$ cat src/rtl/pipe_hazard_ctrl_pkg.sv
// Shared encodings for the pipeline hazard/stage-control unit: PC source
// select codes, memory-wait FSM states and operand forwarding selects.
package pipe_hazard_ctrl_pkg;

    // PC source select
    localparam logic [1:0] PC_PLUS4  = 2'd0;
    localparam logic [1:0] PC_BRANCH = 2'd1;
    localparam logic [1:0] PC_JUMP   = 2'd2;
    localparam logic [1:0] PC_JR     = 2'd3;

    // Memory-wait FSM states
    localparam logic [1:0] ST_RUN        = 2'd0;
    localparam logic [1:0] ST_MEM_WAIT   = 2'd1;
    localparam logic [1:0] ST_REDIR_PEND = 2'd2;

    // Per-operand forwarding source
    localparam logic [1:0] FWD_RF      = 2'd0;
    localparam logic [1:0] FWD_EXE     = 2'd1;
    localparam logic [1:0] FWD_MEM_ALU = 2'd2;
    localparam logic [1:0] FWD_MEM_LD  = 2'd3;

endpackage

$ cat src/rtl/pipe_hazard_ctrl_fwd_match.sv
// Single-operand dependency check against the EXE and MEM destinations.
// Returns the forwarding source and whether a load-use stall is needed.
module fwd_match
    import pipe_hazard_ctrl_pkg::*;
#(
    parameter int RA_W = 5
) (
    input  logic [RA_W-1:0] i_addr,
    input  logic            i_used,
    input  logic            i_skip,
    input  logic            i_exe_wen,
    input  logic            i_exe_is_load,
    input  logic [RA_W-1:0] i_exe_waddr,
    input  logic            i_mem_wen,
    input  logic            i_mem_is_load,
    input  logic [RA_W-1:0] i_mem_waddr,
    output logic [1:0]      o_fwd,
    output logic            o_stall
);

    logic w_act;
    assign w_act = i_used && (i_addr != '0) && !i_skip;

    // Nearest producing stage wins; an EXE load cannot forward and stalls instead
    always_comb begin
        o_fwd   = FWD_RF;
        o_stall = 1'b0;
        if (w_act) begin
            if (i_exe_wen && (i_exe_waddr == i_addr)) begin
                if (i_exe_is_load) o_stall = 1'b1;
                else               o_fwd   = FWD_EXE;
            end else if (i_mem_wen && (i_mem_waddr == i_addr)) begin
                o_fwd = i_mem_is_load ? FWD_MEM_LD : FWD_MEM_ALU;
            end
        end
    end

endmodule

$ cat src/rtl/pipe_hazard_ctrl.sv
// Hazard and stage-control unit for the 5-stage pipeline: operand
// forwarding, load-use stall, memory-wait FSM with watchdog, redirect flush
// (deferred while memory is stalled). Optional build macro HAZARD_PERF_EN
// adds saturating performance counters.
module pipe_hazard_ctrl
    import pipe_hazard_ctrl_pkg::*;
#(
    parameter int RA_W        = 5,
    parameter int NUM_SRC     = 2,
    parameter int FLUSH_DEPTH = 1,
    parameter int TMO_W       = 8,
    parameter int TMO_MAX     = 200
) (
    input  logic                    clk,
    input  logic                    rst_n,
    input  logic [NUM_SRC*RA_W-1:0] id_src_addr,
    input  logic [NUM_SRC-1:0]      id_src_used,
    input  logic                    id_is_store,
    input  logic                    exe_wen,
    input  logic                    exe_is_load,
    input  logic [RA_W-1:0]         exe_waddr,
    input  logic                    mem_wen,
    input  logic                    mem_is_load,
    input  logic                    mem_is_store,
    input  logic [RA_W-1:0]         mem_waddr,
    input  logic [RA_W-1:0]         mem_rt_addr,
    input  logic                    wb_wen,
    input  logic [RA_W-1:0]         wb_waddr,
    input  logic                    mem_req,
    input  logic                    mem_ack,
    input  logic                    redirect,
    output logic [2*NUM_SRC-1:0]    fwd_sel,
    output logic                    fwd_mem,
    output logic                    if_en,
    output logic                    id_en,
    output logic                    exe_en,
    output logic                    mem_en,
    output logic                    wb_en,
    output logic                    if_rst,
    output logic                    id_rst,
    output logic                    exe_rst,
    output logic                    mem_rst,
    output logic                    wb_rst,
    output logic                    load_stall,
    output logic                    mem_timeout
`ifdef HAZARD_PERF_EN
   ,output logic [31:0]             perf_stall_cyc,
    output logic [31:0]             perf_mem_cyc,
    output logic [15:0]             perf_flush_cnt
`endif
);

    localparam logic             FLUSH_ID = (FLUSH_DEPTH >= 2);
    localparam logic [TMO_W-1:0] TMO_LAST = TMO_W'(TMO_MAX - 1);

    logic [2*NUM_SRC-1:0] w_fwd;
    logic [NUM_SRC-1:0]   w_stall_vec;
    logic                 w_load_stall;
    logic                 w_in_wait;
    logic                 w_tmo;
    logic                 w_hold;
    logic                 w_flush;
    logic [1:0]           w_state_nxt;
    logic [1:0]           r_state;
    logic [TMO_W-1:0]     r_cnt;

    for (genvar gi = 0; gi < NUM_SRC; gi++) begin : g_src
        // Operand 1 of a store is its data, handled by the WB->MEM path
        localparam logic IS_OP1 = (gi == 1);
        fwd_match #(.RA_W(RA_W)) u_fwd_match (
            .i_addr        (id_src_addr[gi*RA_W +: RA_W]),
            .i_used        (id_src_used[gi]),
            .i_skip        (id_is_store & IS_OP1),
            .i_exe_wen     (exe_wen),
            .i_exe_is_load (exe_is_load),
            .i_exe_waddr   (exe_waddr),
            .i_mem_wen     (mem_wen),
            .i_mem_is_load (mem_is_load),
            .i_mem_waddr   (mem_waddr),
            .o_fwd         (w_fwd[2*gi +: 2]),
            .o_stall       (w_stall_vec[gi])
        );
    end

    assign w_load_stall = |w_stall_vec;
    assign w_in_wait    = (r_state != ST_RUN);
    assign w_tmo        = w_in_wait && !mem_ack && (r_cnt == TMO_LAST);
    // The exit cycle (ack or timeout) is not stalled, so a pending flush lands there
    assign w_hold       = w_in_wait ? !(mem_ack || w_tmo) : (mem_req && !mem_ack);
    assign w_flush      = !w_hold && (redirect || (r_state == ST_REDIR_PEND));

    // Next-state logic; a redirect seen on any stalled wait cycle is held until exit
    always_comb begin
        w_state_nxt = r_state;
        case (r_state)
            ST_RUN:        if (mem_req && !mem_ack)
                               w_state_nxt = redirect ? ST_REDIR_PEND : ST_MEM_WAIT;
            ST_MEM_WAIT:   if (mem_ack || w_tmo) w_state_nxt = ST_RUN;
                           else if (redirect)    w_state_nxt = ST_REDIR_PEND;
            ST_REDIR_PEND: if (mem_ack || w_tmo) w_state_nxt = ST_RUN;
            default:       w_state_nxt = ST_RUN;
        endcase
    end

    // FSM state and saturating watchdog counter
    always_ff @(posedge clk or negedge rst_n) begin
        if (!rst_n) begin
            r_state <= ST_RUN;
            r_cnt   <= '0;
        end else begin
            r_state <= w_state_nxt;
            if (!w_in_wait)       r_cnt <= '0;
            else if (r_cnt != '1) r_cnt <= r_cnt + 1'b1;
        end
    end

    // Stage enables/resets by priority: memory hold, flush, load-use stall
    always_comb begin
        if_en   = 1'b1;
        id_en   = 1'b1;
        exe_en  = 1'b1;
        mem_en  = 1'b1;
        wb_en   = 1'b1;
        if_rst  = 1'b0;
        id_rst  = 1'b0;
        exe_rst = 1'b0;
        mem_rst = 1'b0;
        wb_rst  = 1'b0;
        if (!rst_n) begin
            if_rst  = 1'b1;
            id_rst  = 1'b1;
            exe_rst = 1'b1;
            mem_rst = 1'b1;
            wb_rst  = 1'b1;
        end else if (w_hold) begin
            if_en  = 1'b0;
            id_en  = 1'b0;
            exe_en = 1'b0;
            mem_en = 1'b0;
            wb_rst = 1'b1;
        end else if (w_flush) begin
            if_rst = 1'b1;
            id_rst = FLUSH_ID;
        end else if (w_load_stall) begin
            if_en   = 1'b0;
            id_en   = 1'b0;
            exe_rst = 1'b1;
        end
    end

    assign fwd_sel     = rst_n ? w_fwd : '0;
    assign fwd_mem     = rst_n && mem_is_store && wb_wen &&
                         (mem_rt_addr != '0) && (wb_waddr == mem_rt_addr);
    assign load_stall  = rst_n && w_load_stall;
    assign mem_timeout = rst_n && w_tmo;

`ifdef HAZARD_PERF_EN
    logic [31:0] r_perf_stall;
    logic [31:0] r_perf_mem;
    logic [15:0] r_perf_flush;

    // Saturating event counters
    always_ff @(posedge clk or negedge rst_n) begin
        if (!rst_n) begin
            r_perf_stall <= '0;
            r_perf_mem   <= '0;
            r_perf_flush <= '0;
        end else begin
            if (w_load_stall && (r_perf_stall != '1)) r_perf_stall <= r_perf_stall + 32'd1;
            if (w_hold && (r_perf_mem != '1))         r_perf_mem   <= r_perf_mem + 32'd1;
            if (w_flush && (r_perf_flush != '1))      r_perf_flush <= r_perf_flush + 16'd1;
        end
    end

    assign perf_stall_cyc = r_perf_stall;
    assign perf_mem_cyc   = r_perf_mem;
    assign perf_flush_cnt = r_perf_flush;
`endif

endmodule

$ cat config.mk
export PLATFORM = asap7
export DESIGN_NAME = pipe_hazard_ctrl
export DESIGN_NICKNAME = d
export VERILOG_FILES = /design/src/rtl/pipe_hazard_ctrl_pkg.sv /design/src/rtl/pipe_hazard_ctrl_fwd_match.sv /design/src/rtl/pipe_hazard_ctrl.sv
export SDC_FILE = /design/constraint.sdc
export NUM_CORES = 1
export LEC_CHECK = 0
export ABC_AREA = 1
export ABC_CLOCK_PERIOD_IN_PS = 430
export BUFFER_PORTS_ARGS = -buffer_cell BUFx2_ASAP7_75t_R
export CAP_MARGIN = 20
export CORE_AREA = 1 1 8.2 8.4
export CORNER = TC
export DETAILED_ROUTE_END_ITERATION = 7
export DIE_AREA = 0 0 9.2 9.4
export PLACE_DENSITY_LB_ADDON = 0.25
export SLEW_MARGIN = 5
export SYNTH_ARGS = -nofsm -noshare
export SYNTH_HDL_FRONTEND = slang
export SYNTH_SLANG_ARGS = --single-unit
$ cat constraint.sdc
# times in ps, capacitances in fF
create_clock -name clk -period 430 [get_ports clk]
set_clock_uncertainty 5 [all_clocks]
set_input_delay 21.5 -clock clk [delete_from_list [all_inputs] [get_ports clk]]
set_output_delay 21.5 -clock clk [all_outputs]
set_load 1 [all_outputs]
==> metrics.cfg <==
[setup_path]
crit_chain=NAND2x1, INVx2, OAI21x1, INVx1, NAND2x1, BUFx2
timing.rr.start=r_cnt[0]
r2r_end=r_cnt[6]
crit_top_cell=NAND2x1
crit_slowest_cell=DFFASRHQNx1
rrSetupSlack_ps=175
cp_top_family=flip-flops
cp.required_ps=404
rr_worst_depth=9
crit_type=flop to output port
crit_fanout=9
critPathLaunchType=flop
path_buf_inv=3
cp.arrival_ps=293
crit_path_max_incr_delay_ps=82
crit_path_end_kind=output port

[final_layout]
layout-drive-gt1-share=0.490
nNetsFinal=292
antenna_cells=0
post-route-util=0.538
area_growth_pct=30.2
final_cell_area_sq_um=28.0

[place]
gp_congestion=0.529
dp_hpwl_microns=357
dpl-instance-area_sq_um=27.4
io_buffers=59

[flow_run]
drv_cap=0

[synthesis]
netlist-cell-type-count=24
synth-warning-count=1
yosysMostFrequentCell=INVx1
ys_seq_elements=10
synthArstFlopShare=1.00
synthTopCellsByArea=DFFASRHQNx1 (18%), XNOR2x2 (13%), XOR2x2 (12%)
synth.cell_area_sq_um=21.5
synth_flop_cell=DFFASRHQNx1
synthTopCellsByCount=INVx1 (25), NOR2x1 (19), NAND2x1 (18), XNOR2x2 (18), XOR2x2 (16)
syn_inst=177
yosys.area.top_type_share=0.176
synth_area_per_cell_sq_um=0.121
ys_seq_area_frac=0.176
synth_area_leader_cell=DFFASRHQNx1

[floorplan]
ios=61
coreArea_sq_um=52.0
die-area_sq_um=86.5
rows=27
fp.dieH_microns=9.40
start_util=0.414
dieWidth_microns=9.20

[clocking]
cts.clk_slew.worst_paths_ps=20
numClockSinks=10
cts-resized-gates=0
cts_tree=done
htreeDepth=1
cts-buffers-inserted=3
clk_latency_ps=40
cts_root_buf=BUFx2
clk_path_buf_depth=2

[global_route]
grt_pass1_wl_microns=671
grtUsageTotal=0.0590
grt_max_degree=11
grt_pass1_vias=1631
grt-ovfl-total=0

[power]
power.leakage_nw=20.1
ir_worst_vdd_v=0.00155
power_density_nw_per_um2=5080

[worst_hold_path]
min_to=r_state[1]
holdPathStages=3
holdCritPathClass=primary input to flop
hp-start=redirect

[route]
routed_wl_microns=395
num_vias=1585
drtIter0Drc=9
wl_per_cell_microns=1.31
via_per_inst=5.27
ant_nets=0
dr.pass1.iters=2
drc_errors=0

[run_status]
status=complete, no violations

[timing]
setup_viol=0
grt_setup_unrepaired=false
hold_viol=0
relSlewSlack=0.811
worst_pin_slew_ps=60.5
finalCritPeriodShare=0.744
layout_min_cycle_time_ps=320
max_freq_ghz=3.13
timing.final.max_slew_violations=0
setup_tns_ps=0

==> cell usage in the layout (no fill, tap or decap), drive strengths merged, types with 3 or more instances in the layout <==
master     count
NAND2         22
AOI21         13
TIEHI         11
NOR2          23
INV           27
AO21           3
NAND3          4
XOR2          16
OA21           6
OAI21          7
AND2           6
DFFASRHQN     10
BUF           65
XNOR2         18
AND3           6
NOR3           5
==> registers in the layout, indices dropped and copies added, names as in the netlist <==
register	flops
r_state	2
r_cnt	8
==> stage by stage <==
step           power [mW]  worst slack (ps)  hold WS (ps)  std cells
2_1_floorplan      0.0985               168         -4.66        187
3_5_place_dp        0.119               152          29.7        295
5_1_grt             0.149              94.6          5.20        301
4_1_cts             0.144               107          4.15        301
6_report            0.142               110          4.95        301
3_3_place_gp        0.118               156          29.5        295
==> final cells by class <==
| type | count | area [sq um] |
|---|---|---|
| Fill cell | 306 | 24.0 |
| Clock buffer | 4 | 0.394 |
| Multi-Input combinational cell | 134 | 16.1 |
| Tie cell | 11 | 0.481 |
| Timing Repair Buffer | 61 | 4.45 |
| Tap cell | 54 | 1.57 |
| Inverter | 27 | 1.22 |
| Sequential cell | 10 | 3.79 |
==> cells by family (layout without fill, tap and decap cells) <==
kind of cell           count (synthesis)  count (layout)  synth area share
AND/OR/NAND/NOR                       71              71             0.345
XOR/XNOR                              34              34             0.254
buffers and inverters                 32              92            0.0739
AO/OA/AOI/OAI                         29              29             0.149
flip-flops                            10              10             0.176
other                                  1              11           0.00204
==> layer usage <==
| metal | part of all wire | wire (microns) | vias to the layer above | GRT usage |
|---|---|---|---|---|
| M7 | 0 | 0 | - | 0 |
| M5 | 0.063 | 25 | 4 | 0.0204 |
| M1 | - | - | 680 | - |
| M2 | 0.43 | 170 | 796 | 0.138 |
| M6 | 0 | 0 | 0 | 0 |
| M3 | 0.41 | 160 | 77 | 0.106 |
| M4 | 0.096 | 38 | 28 | 0.0238 |
==> worst register-to-register path: stages (launching register included) <==
cell and delay (ps):
DFFASRHQNx1 73, NOR2x2 24, NAND2x2 20, INVx3 12, NAND2x2 15, NOR2x2 16, NAND2x2 20, NOR2x2 17
AND2x2 28, NOR2x2 9
==> where the power goes <==
part | leakage [nW] | switching (mW) | internal [mW]
registers | 1.48 | 0.00675 | 0.0255
logic | 18.2 | 0.0466 | 0.0387
clock network | 0.443 | 0.00962 | 0.0149
total | 20.1 | 0.0630 | 0.0790
==> worst max-delay path by stage <==
| stage | start | end | slack (ps) | cells after the start |
|---|---|---|---|---|
| 2_1_floorplan | r_state[1] | if_en | 168 | 6 |
| 3_3_place_gp | r_state[1] | mem_en | 156 | 6 |
| 3_5_place_dp | r_state[1] | mem_en | 152 | 6 |
| 4_1_cts | r_state[1] | mem_en | 107 | 6 |
| 5_1_grt | r_state[1] | id_en | 95 | 6 |
| 6_report | r_state[1] | mem_en | 110 | 6 |
==> repair_timing <==
item                                    in CTS  in global routing
hold buffers                                 2                  0
endpoints found under the setup margin       0                  0
setup buffers                                0                  0
hold endpoints to repair                    10                  0
Power figures use the tool's default switching activity.
